--- src/rtl/idli_serial_decode_m.sv ---
// Serial instruction decoder for the SQI fetch path.
// Instruction words arrive LANES bits per beat, MSB first. Each word is split
// into opcode and operand fields. An instruction may be followed by a 16b
// immediate word, which is collected before the op is handed to issue.
// A one-entry output register lets the next instruction stream in behind a
// stalled op.
`timescale 1ns/1ps

package idli_pkg;
    // Predicate register that always reads true. NOP/BZ encodings use it.
    localparam logic [1:0] PREG_PT = 2'd3;

    typedef struct packed {
        logic [2:0] a;
        logic [2:0] b;
        logic [2:0] c;
        logic [1:0] p;
        logic [1:0] q;
    } op_t;

    typedef enum logic {
        SDC_INSTR = 1'b0,
        SDC_IMM   = 1'b1
    } sdc_state_e;
endpackage

module idli_serial_decode_m
    import idli_pkg::*;
#(
    parameter int unsigned LANES   = 4,
    parameter bit          IMM_EN  = 1'b1,
    parameter logic [2:0]  IMM_REG = 3'd7
) (
    input  logic             i_sdc_gck,
    input  logic             i_sdc_rst,
    input  logic [LANES-1:0] i_sdc_enc,
    input  logic             i_sdc_enc_vld,
    output logic             o_sdc_enc_rdy,
    input  logic             i_sdc_flush,
    output logic             o_sdc_op_vld,
    input  logic             i_sdc_op_rdy,
    output op_t              o_sdc_op,
    output logic [4:0]       o_sdc_opc,
    output logic             o_sdc_has_imm,
    output logic [15:0]      o_sdc_imm,
    output logic             o_sdc_busy,
    output sdc_state_e       o_sdc_state
);

    // Handshakes: a transfer happens on a rising clock edge where valid and
    // ready are both high. Valid never depends on ready; once raised, the
    // op valid and its fields hold until the transfer (or a flush). Beat
    // ready only drops for the beat that would load a still-occupied output
    // register.

    localparam int unsigned    BEATS = 16 / LANES;
    localparam int unsigned    CW    = $clog2(BEATS);
    localparam logic [CW-1:0]  LAST  = CW'(BEATS - 1);

    sdc_state_e      state_q, state_d;
    logic [CW-1:0]   cnt_q, cnt_d;
    logic [15-LANES:0] sr_q;
    logic [15:0]     sr_next;
    op_t             pend_op;
    logic [4:0]      pend_opc;

    logic            last_beat;
    logic            wants_imm;
    logic            loads_out;
    logic            beat_acc;
    logic            ld_out;
    logic            ld_pend;

    // Field extraction; NOP/BZ (top nibble zero) always use the true predicate.
    function automatic op_t decode(input logic [15:0] w);
        op_t o;
        o.a = {w[8], w[7:6]};
        o.b = w[5:3];
        o.c = w[2:0];
        o.q = w[7:6];
        o.p = (w[15:12] == 4'b0000) ? PREG_PT : w[10:9];
        return o;
    endfunction

    // The word as it will look once the current beat is shifted in.
    assign sr_next   = {sr_q, i_sdc_enc};
    assign last_beat = (cnt_q == LAST);
    assign wants_imm = IMM_EN && (sr_next[2:0] == IMM_REG);
    // Only the completing beat that hands an op to the output register can stall.
    assign loads_out = last_beat && ((state_q == SDC_IMM) || !wants_imm);
    assign o_sdc_enc_rdy = i_sdc_flush || !loads_out || !o_sdc_op_vld || i_sdc_op_rdy;
    // Flush takes priority, so a beat presented alongside it is dropped.
    assign beat_acc  = i_sdc_enc_vld && o_sdc_enc_rdy && !i_sdc_flush;

    assign o_sdc_busy  = (cnt_q != '0) || (state_q == SDC_IMM);
    assign o_sdc_state = state_q;

    // Next-state logic: beat counting, phase changes and register load strobes.
    always_comb begin
        state_d = state_q;
        cnt_d   = cnt_q;
        ld_out  = 1'b0;
        ld_pend = 1'b0;
        if (i_sdc_flush) begin
            state_d = SDC_INSTR;
            cnt_d   = '0;
        end else if (beat_acc) begin
            if (last_beat) begin
                cnt_d = '0;
                case (state_q)
                    SDC_INSTR: begin
                        if (wants_imm) begin
                            ld_pend = 1'b1;
                            state_d = SDC_IMM;
                        end else begin
                            ld_out = 1'b1;
                        end
                    end
                    SDC_IMM: begin
                        ld_out  = 1'b1;
                        state_d = SDC_INSTR;
                    end
                    default: state_d = SDC_INSTR;
                endcase
            end else begin
                cnt_d = cnt_q + CW'(1);
            end
        end
    end

    // Phase and beat counter registers.
    always_ff @(posedge i_sdc_gck or posedge i_sdc_rst) begin
        if (i_sdc_rst) begin
            state_q <= SDC_INSTR;
            cnt_q   <= '0;
        end else begin
            state_q <= state_d;
            cnt_q   <= cnt_d;
        end
    end

    // Shift register and pending fields; their contents are only meaningful
    // once the counter says so, so they carry no reset.
    always_ff @(posedge i_sdc_gck) begin
        if (beat_acc) begin
            sr_q <= sr_next[15-LANES:0];
        end
        if (ld_pend) begin
            pend_op  <= decode(sr_next);
            pend_opc <= sr_next[15:11];
        end
    end

    // One-entry output register presented to issue.
    always_ff @(posedge i_sdc_gck or posedge i_sdc_rst) begin
        if (i_sdc_rst) begin
            o_sdc_op_vld  <= 1'b0;
            o_sdc_op      <= '{a: 3'd0, b: 3'd0, c: 3'd0, p: PREG_PT, q: 2'd0};
            o_sdc_opc     <= 5'd0;
            o_sdc_has_imm <= 1'b0;
            o_sdc_imm     <= 16'd0;
        end else if (i_sdc_flush) begin
            o_sdc_op_vld <= 1'b0;
        end else if (ld_out) begin
            o_sdc_op_vld <= 1'b1;
            if (state_q == SDC_IMM) begin
                o_sdc_op      <= pend_op;
                o_sdc_opc     <= pend_opc;
                o_sdc_has_imm <= 1'b1;
                o_sdc_imm     <= sr_next;
            end else begin
                o_sdc_op      <= decode(sr_next);
                o_sdc_opc     <= sr_next[15:11];
                o_sdc_has_imm <= 1'b0;
                o_sdc_imm     <= 16'd0;
            end
        end else if (o_sdc_op_vld && i_sdc_op_rdy) begin
            o_sdc_op_vld <= 1'b0;
        end
    end

endmodule
--- config.mk ---
export PLATFORM = ihp-sg13g2
export DESIGN_NAME = idli_serial_decode_m
export DESIGN_NICKNAME = d
export VERILOG_FILES = /design/src/rtl/idli_serial_decode_m.sv
export SDC_FILE = /design/constraint.sdc
export NUM_CORES = 1
export LEC_CHECK = 0
export BUFFER_PORTS_ARGS = -buffer_cell sg13g2_buf_2
export CAP_MARGIN = 30
export CORE_MARGIN = 20
export CORE_UTILIZATION = 56
export CTS_CLUSTER_DIAMETER = 80
export DETAILED_ROUTE_END_ITERATION = 16
export GPL_TIMING_DRIVEN = 0
export PLACE_DENSITY = 0.82
export SLEW_MARGIN = 20
export SYNTH_ARGS = -nofsm -noshare
export SYNTH_HDL_FRONTEND = slang
export SYNTH_SLANG_ARGS = --single-unit
--- constraint.sdc ---
create_clock -name i_sdc_gck -period 1.4 [get_ports i_sdc_gck]
set_input_delay 0.07 -clock i_sdc_gck [delete_from_list [all_inputs] [get_ports i_sdc_gck]]
set_output_delay 0.07 -clock i_sdc_gck [all_outputs]
set_load 0.01 [all_outputs]
# Word-level counts from Yosys, hierarchy flattened
# Cells that the tools add are included.
# word_totals
reg_bits	69
output_inout_bits	39
word_cells	68
# classes
n_addsub	1
n_eq_ne	2
n_mux	25
bitwise_logic	2
reduce_logical	20
# ops
op	count
1-bit two-way mux	16
16-bit two-way mux	1
13-bit two-way mux	1
2-bit two-way mux	4
2-bit nonzero test	3
1-bit logical OR	5
5-bit two-way mux	1
1-bit logical AND	4
1-bit logical NOT	4
4-bit logical NOT	1
1-bit case mux with 2 select lines	2
2-bit AND reduction	2
3-bit equality test (second input constant)	1
3-bit nonzero test	1
2-bit by 1-bit adder with 2-bit output (second input constant)	1
2-bit equality test (second input constant)	1
1-bit NOT	2

# Depth between registers and ports, before layout
# Gate-level depths: netlist (run 1).
# logic_depth
word_depth	14
ltp_mapped	7

# Worst setup path before layout (run 1)
# No wires, ideal clock.
# synth_timing
kind	flip-flop to flip-flop
startpoint	register state_q, in the netlist o_sdc_state
endpoint	register pend_op[10] (netlist name)
t_arrival_ps	961
required_time_ps	1278
slack_ps	317
path_stages_with_launch	7
path_buffers	2
synth_period_minus_slack_ps	1083
path_cell_list	dfrbpq_1 > nor2b_2 > nand3_1 > buf_4 > nor3_2 > buf_8 > mux2_1
# synth_via
elab_chain_cells	10
word_cells_on_any_way	12
classes_between	4 x mux; 8 x reduce/logical
# synth_lines
element	line	text
start: declaration	60	sdc_state_e state_q, state_d;
start signal: assignment	137	state_q <= state_d;
1-bit logical OR	90	assign loads_out = last_beat && ((state_q == SDC_IMM) || !wants_imm);
1-bit logical AND	90	
1-bit logical NOT	91	assign o_sdc_enc_rdy = i_sdc_flush || !loads_out || !o_sdc_op_vld || i_sdc_op_rdy;
1-bit logical OR (3 in a row)	91	
1-bit logical AND (2 in a row)	93	assign beat_acc = i_sdc_enc_vld && o_sdc_enc_rdy && !i_sdc_flush;
1-bit two-way mux (*)	107	end else if (beat_acc) begin
1-bit two-way mux (*)	104	if (i_sdc_flush) begin
end signal: assignment	149	pend_op <= decode(sr_next);
end: declaration	64	op_t pend_op;
# Every way passes the cells marked *; elsewhere a longest branch is shown, timed or not.
# A chain may end at the register's enable or synchronous reset.

# Worst setup path in the final report (run 1)
# layout_timing
startpoint	input i_sdc_enc[0]
endpoint	register sr_q[5]
# layout_via
elab_chain_cells	10
# layout_lines
element	line	text
start: declaration	36	input logic [LANES-1:0] i_sdc_enc,
3-bit equality test	88	assign wants_imm = IMM_EN && (sr_next[2:0] == IMM_REG);
1-bit logical NOT	90	
1-bit logical OR	90	
1-bit logical AND	90	
1-bit logical NOT	91	
1-bit logical OR (3 in a row)	91	
1-bit logical AND (2 in a row)	93	
end signal: assignment	146	sr_q <= sr_next[15-LANES:0];
end: declaration	62	logic [15-LANES:0] sr_q;
# Every way passes these cells.

==> flow_metrics.tcl, run 1 <==
set metrics [dict create \
    cp_data_required_time_ns 1.62 \
    place.gp.congestion 0.492 \
    cts_made_buffers 17 \
    seqCellArea_sq_mm 0.00318 \
    htreeDepth 4 \
    failed_checks "fanout limit" \
    layout.nets 331 \
    crit_arrival_ns 1.55 \
    timing.rr.start "o_sdc_state" \
    port_buffers 47 \
    total_power_uw 4670 \
    grt_overflow 0 \
    p_per_area_mw_per_mm2 718 \
    startpoint_type "input pin" \
    grt_max_degree 17 \
    r2r_end "sr_q[5]" \
    syn_to_final_growth_pct 26.4 \
    cts-root-buf "buf_4" \
    netlist_area_sq_mm 0.00514 \
    antenna_found_initial 0 \
    metal4_length_microns 219 \
    layout_common_cells "mux2_1 (65), dfrbpq_1 (65), buf_2 (57)" \
    vias_per_cell 5.65 \
    switchingPower_uw 797 \
    syn_inst 206 \
    cts.sinks 65 \
    hp-class "in2async" \
    maxCapViolations 0 \
    wl_metal2_mm 4.96 \
    drtIter0Drc 93 \
    r2r_slack_ns 0.08 \
    swShare_pct 17.1 \
    max_freq_mhz 747 \
    synth_ff_type "dfrbpq_1" \
    cts_tree "done" \
    fillCellCount 371 \
    final_max_slew_viol_count 0 \
    tightest_slew_ns 0.248 \
    drive_gt1_share_pct 26.0 \
    wl_metal3_mm 3.95 \
    die_height_microns 136 \
    ioPinCount 48 \
    ant_nets 0 \
    syn_avg_cell_area_sq_um 25.0 \
    critical_path_class "in2reg" \
    start_util_pct 59.3 \
    p_leak_uw 0.183 \
    tap_cells 0 \
    tns_ns 0 \
    status "finished with violations" \
    grt_pass1_vias 2055 \
    p_int_uw 3870 \
    crit_path_max_fanout 8 \
    fp.coreArea_sq_mm 0.00867 \
    num_antenna_cells 0 \
    clk_latency_ns 0.33 \
    dr.pass1.iters 5 \
    grtUsageTotal_pct 7.34 \
    die_area_sq_mm 0.0184 \
    drc 0 \
    max-slew-margin-rel_pct 90.1 \
    wl_mm 9.13 \
    drv_fanout 1 \
    grt_pass1_wl_mm 14.1 \
    vdd_ir_drop_max_v 0.00702 \
    cts.clk_slew.worst_paths_ns 0.03 \
    worst_setup_path_end_kind "flip-flop" \
    die_w_microns 136 \
    multi_input_area_sq_mm 0.00179 \
    synth-seq-cells 65 \
    clock_skew_ns 0.00316 \
    dp_hpwl_mm 6.60 \
    vias 1894 \
    cts_buffer_depth 2 \
    hold_viol 0 \
    period_minus_slack_ns 1.34 \
    p_clk_share_pct 30.8 \
    power_frac_seq_pct 61.5 \
    reg2reg_depth 7 \
    rows 24 \
    period_share_pct 95.6 \
    yosys_warnings 1 \
    ys_types 26 \
    setup_violations 0 \
    wire_per_inst_microns 27.2 \
    p_comb_share_pct 7.6 \
    ys_seq_area_share_pct 61.9 \
]
-- routing by layer --
metal | vias to the layer above | global-route usage, % | share of wire (%)
Metal1 | 981 | - | -
Metal5 | - | 0 | 0.044
Metal4 | 2 | 0.182 | 2.4
Metal2 | 871 | 18.8 | 54
Metal3 | 40 | 11.4 | 43
-- area by class of cell --
| class | instances | share of cell area (%) |
|---|---|---|
| Timing Repair Buffer | 70 | 10.6 |
| Tie cell | 28 | 3.13 |
| Multi-Input combinational cell | 122 | 27.5 |
| Clock buffer | 17 | 6.03 |
| Inverter | 4 | 0.335 |
| Sequential cell | 65 | 49.0 |
| Buffer | 14 | 2.21 |
| Clock inverter | 15 | 1.26 |
-- how the worst max path moves through the flow --
stage                              end  cells past startpoint         start
after CTS                   o_sdc_busy                      6   o_sdc_state
after floorplan            pend_op[10]                      6   o_sdc_state
after detailed placement    pend_op[8]                      7   o_sdc_state
final                          sr_q[5]                      9  i_sdc_enc[0]
after global placement    o_sdc_op[10]                      2     i_sdc_rst
after global routing           sr_q[5]                      7   o_sdc_state
-- power by group through the flow --
| stage | logic, uW | clock network (uW) | registers (uW) |
|---|---|---|---|
| 5_1_grt | 391 | 1550 | 2890 |
| 4_1_cts | 361 | 1460 | 2870 |
| 3_5_place_dp | 346 | 0 | 2900 |
| 2_1_floorplan | 206 | 0 | 2870 |
| 6_report | 355 | 1440 | 2870 |
| 3_3_place_gp | 330 | 0 | 2890 |
-- metrics by stage --
step	instances	utilization, %	instance area [sq um]	setup WS (ns)	hold slack, ns
floorplan	233	-	5340	0.317	0.123
global placement	280	66.5	5760	0.145	0.248
detailed placement	295	67.8	5870	-0.114	0.249
CTS	335	74.8	6480	0.00421	0.177
global route	335	75.0	6500	-0.00253	0.190
finish	335	75.0	6500	0.0621	0.178
-- cells by family after synthesis --
family | after synthesis | synth area share (%)
mux | 71 | 25.3
flops | 65 | 61.9
simple gates | 41 | 7.62
buf+inv | 18 | 3.18
compound gates | 10 | 1.84
other cells | 1 | 0.141
-- sequential cells by signal (all words and copies together), names as in the netlist --
name           cells
o_sdc_opc          5
pend_opc           5
o_sdc_op_vld       1
cnt_q              2
pend_op           11
o_sdc_op          11
sr_q              12
o_sdc_imm         16
o_sdc_has_imm      1
o_sdc_state        1
-- critical path, cell delays in order --
cell	delay, ns
dlygate4sd3_1	0.36
buf_2	0.09
nor2b_2	0.11
nand3_1	0.12
buf_4	0.12
a21oi_1	0.17
buf_4	0.16
buf_2	0.16
mux2_1	0.19
-- synthesized netlist by cell type, types with 2 or more instances --
cell type | instances | area, sq um
nand2b_1 | 3 | 27.2
nand3_1 | 2 | 18.1
nand3b_1 | 2 | 25.4
nor2b_1 | 2 | 18.1
mux2_1 | 65 | 1180
dfrbpq_1 | 65 | 3180
o21ai_1 | 4 | 36.3
buf_2 | 5 | 45.4
nor3_1 | 2 | 18.1
a21oi_1 | 5 | 45.4
nor2_1 | 3 | 21.8
mux2_2 | 6 | 120
and2_1 | 16 | 145
or2_1 | 5 | 45.4
buf_4 | 2 | 29.0
buf_1 | 6 | 43.5
inv_1 | 4 | 21.8
-- repair_timing --
action                                 in CTS  in global routing
hold buffers                                7                  0
setup endpoints to repair                  12                 25
endpoints found under the hold margin       9                  0
resized for setup                           5                  5
pin swaps                                   1                  0
setup buffers                               1                  0
Power figures use the tool's default switching activity.
==> run 2, diff against run 1 <==
ABC_AREA = 1   (was default)
CORE_UTILIZATION = 57   (was 56)
==> flow_metrics.tcl, run 2 <==
set metrics [dict create \
    status "finished with violations" \
    failed_checks "fanout limit" \
    cts_tree "done" \
    start_util_pct 60.8 \
    port_buffers 47 \
    cts-root-buf "buf_4" \
    antenna_found_initial 0 \
    max-slew-margin-rel_pct 89.8 \
    crit_path_max_fanout 8 \
    syn_to_final_growth_pct 25.6 \
    wire_per_inst_microns 21.9 \
    reg.largest.list "o_sdc_imm x16, sr_q x12" \
    grt_overflow 0 \
    syn_inst 378 \
    synth.most_common_cell "nand2_1" \
    drv_fanout 1 \
    synth-seq-cells 65 \
    hold-worst-slack_ns 0.0436 \
    die_height_microns 140 \
    cts_made_buffers 17 \
    startpoint_type "flip-flop" \
    p_per_area_mw_per_mm2 620 \
    tns_ns 0 \
    netlist_area_sq_mm 0.00574 \
    dp_cells 478 \
    cts.sinks 65 \
    grt_max_degree 17 \
    dr.pass1.iters 4 \
    worst_setup_path_end_kind "output port" \
    max_flop_register "o_sdc_imm" \
    vias_per_cell 5.33 \
    setup_violations 0 \
    drive_gt1_share_pct 24.1 \
    grt_pass1_vias 2854 \
    post_layout_nonfiller_instances 519 \
    yosys-top-cells-area "dfrbpq_1 (56%), nand2_1 (19%), nand2_2 (6.3%), inv_1 (4.0%), o21ai_1 (4.0%)" \
    cts.clk_slew.worst_paths_ns 0.03 \
    hold_viol 0 \
    synth_top_cell_by_area "dfrbpq_1" \
    layout_common_cells "nand2_1 (146), dfrbpq_1 (64), inv_1 (57)" \
    grt_setup_unrepaired "true" \
    critical_path_class "reg2out" \
    yosys_warnings 1 \
    synthTopCellsByCount "nand2_1 (147), dfrbpq_1 (65), inv_1 (42)" \
    place.gp.congestion 0.495 \
    hold_depth 4 \
    syn_avg_cell_area_sq_um 15.2 \
    ys_types 19 \
    grtUsageTotal_pct 8.12 \
    maxCapViolations 0 \
    synth_ff_type "dfrbpq_1" \
    synth_top_area_share_pct 55.5 \
    period_share_pct 95.3 \
    final_max_slew_viol_count 0 \
    layout.nets 515 \
    rows 25 \
    tightest_slew_ns 0.256 \
    clock_skew_ns 0.00352 \
    wl_mm 11.4 \
    p_leak_uw 0.185 \
    fp.coreArea_sq_mm 0.00943 \
    vdd_ir_drop_max_v 0.00510 \
    period_minus_slack_ns 1.33 \
    crit_arrival_ns 1.26 \
    num_antenna_cells 0 \
    ys_seq_area_share_pct 55.5 \
    tap_cells 0 \
    vias 2768 \
    die_w_microns 140 \
    clk_latency_ns 0.33 \
    ioPinCount 48 \
    ant_nets 0 \
    dp_hpwl_mm 8.57 \
    grt_pass1_wl_mm 17.7 \
    drtIter0Drc 235 \
    htreeDepth 4 \
    hp-class "in2reg" \
    largest_reg_flops 16 \
    die_area_sq_mm 0.0197 \
    cts_buffer_depth 2 \
    cp_data_required_time_ns 1.33 \
    reg2reg_depth 11 \
    drc 0 \
    max_freq_mhz 749 \
    final_common_cell "nand2_1" \
]
==> run 2: changes by cell type after synthesis, sizes merged, moves of 4 or more <==
cell   delta
inv      +41
and2     -16
mux2     -71
nor2      +4
nand4    +16
buf      +10
o21ai    +21
or2       -5
nand2   +179
==> run 2: timing repair <==
| action | 4_1_cts | 5_1_grt |
|---|---|---|
| endpoints found under the setup margin | 35 | 30 |
| gates resized for setup | 8 | 9 |
| hold endpoints to repair | 9 | 0 |
| hold buffers | 6 | 0 |
| setup buffers | 3 | 0 |
| pin swaps | 1 | 1 |
==> run 2: area by class of cell <==
| class | count | area [sq um] |
|---|---|---|
| Timing Repair Buffer | 82 | 778 |
| Inverter | 45 | 250 |
| Tie cell | 28 | 203 |
| Clock inverter | 15 | 81.6 |
| Buffer | 24 | 256 |
| Sequential cell | 65 | 3190 |
| Fill cell | 416 | 2230 |
| Clock buffer | 17 | 392 |
| Multi-Input combinational cell | 243 | 2050 |
==> run 2: logic make-up after synthesis <==
logic type | synth area share (%)
DFF | 55.5
and+or+nand+nor | 30.8
AOI/OAI and AO/OA | 4.59
other | 0.127
buffers and inverters | 8.73
xor gates and xnor gates | 0.253
==> run 2: per-layer routing <==
layer / vias up / share of wire [%] / wire (microns) / global-route usage [%]
Metal4: 0 / 5.1 / 580 / 0.143
Metal5: - / 0 / 0 / 0
Metal2: 1224 / 53 / 6040 / 21.4
Metal3: 86 / 42 / 4730 / 12.1
Metal1: 1458 / - / - / -
==> run 2: where the power goes <==
part / switching, uW / internal, uW
sequential: 60.6 / 2660
combinational: 184 / 128
clock: 537 / 891
==> run 2: worst max-delay path: stages (launching register included) <==
cell,delay (ns)
dfrbpq_2,0.20
inv_2,0.08
nand2_2,0.07
nor2_2,0.08
nor2_2,0.06
nand2_2,0.05
buf_4,0.12
buf_2,0.09
buf_4,0.11
buf_2,0.09
==> run 2: final timing paths <==
kind / from / end / slack (ns)
max: o_sdc_state / o_sdc_enc_rdy / 0.07
min: i_sdc_enc_vld / sr_q[8] / 0.04
max reg2reg: o_sdc_state / o_sdc_op[6] / 0.07
min reg2reg: pend_op[6] / pend_op[6] / 0.29
max in group asynchronous: i_sdc_rst / o_sdc_imm[1] / 0.85
min in group asynchronous: i_sdc_rst / o_sdc_imm[12] / 0.22
==> run 2: metrics by stage <==
step | total power, uW | util, % | cell area (sq um) | setup slack (ns)
CTS | 4480 | 75.9 | 7160 | 0.0107
global route | 4620 | 76.3 | 7200 | -0.0340
finish | 4460 | 76.3 | 7200 | 0.0653
global placement | 3020 | 67.4 | 6360 | 0.0676
detailed placement | 3040 | 69.4 | 6550 | -0.382
floorplan | 2910 | - | 5930 | 0.330
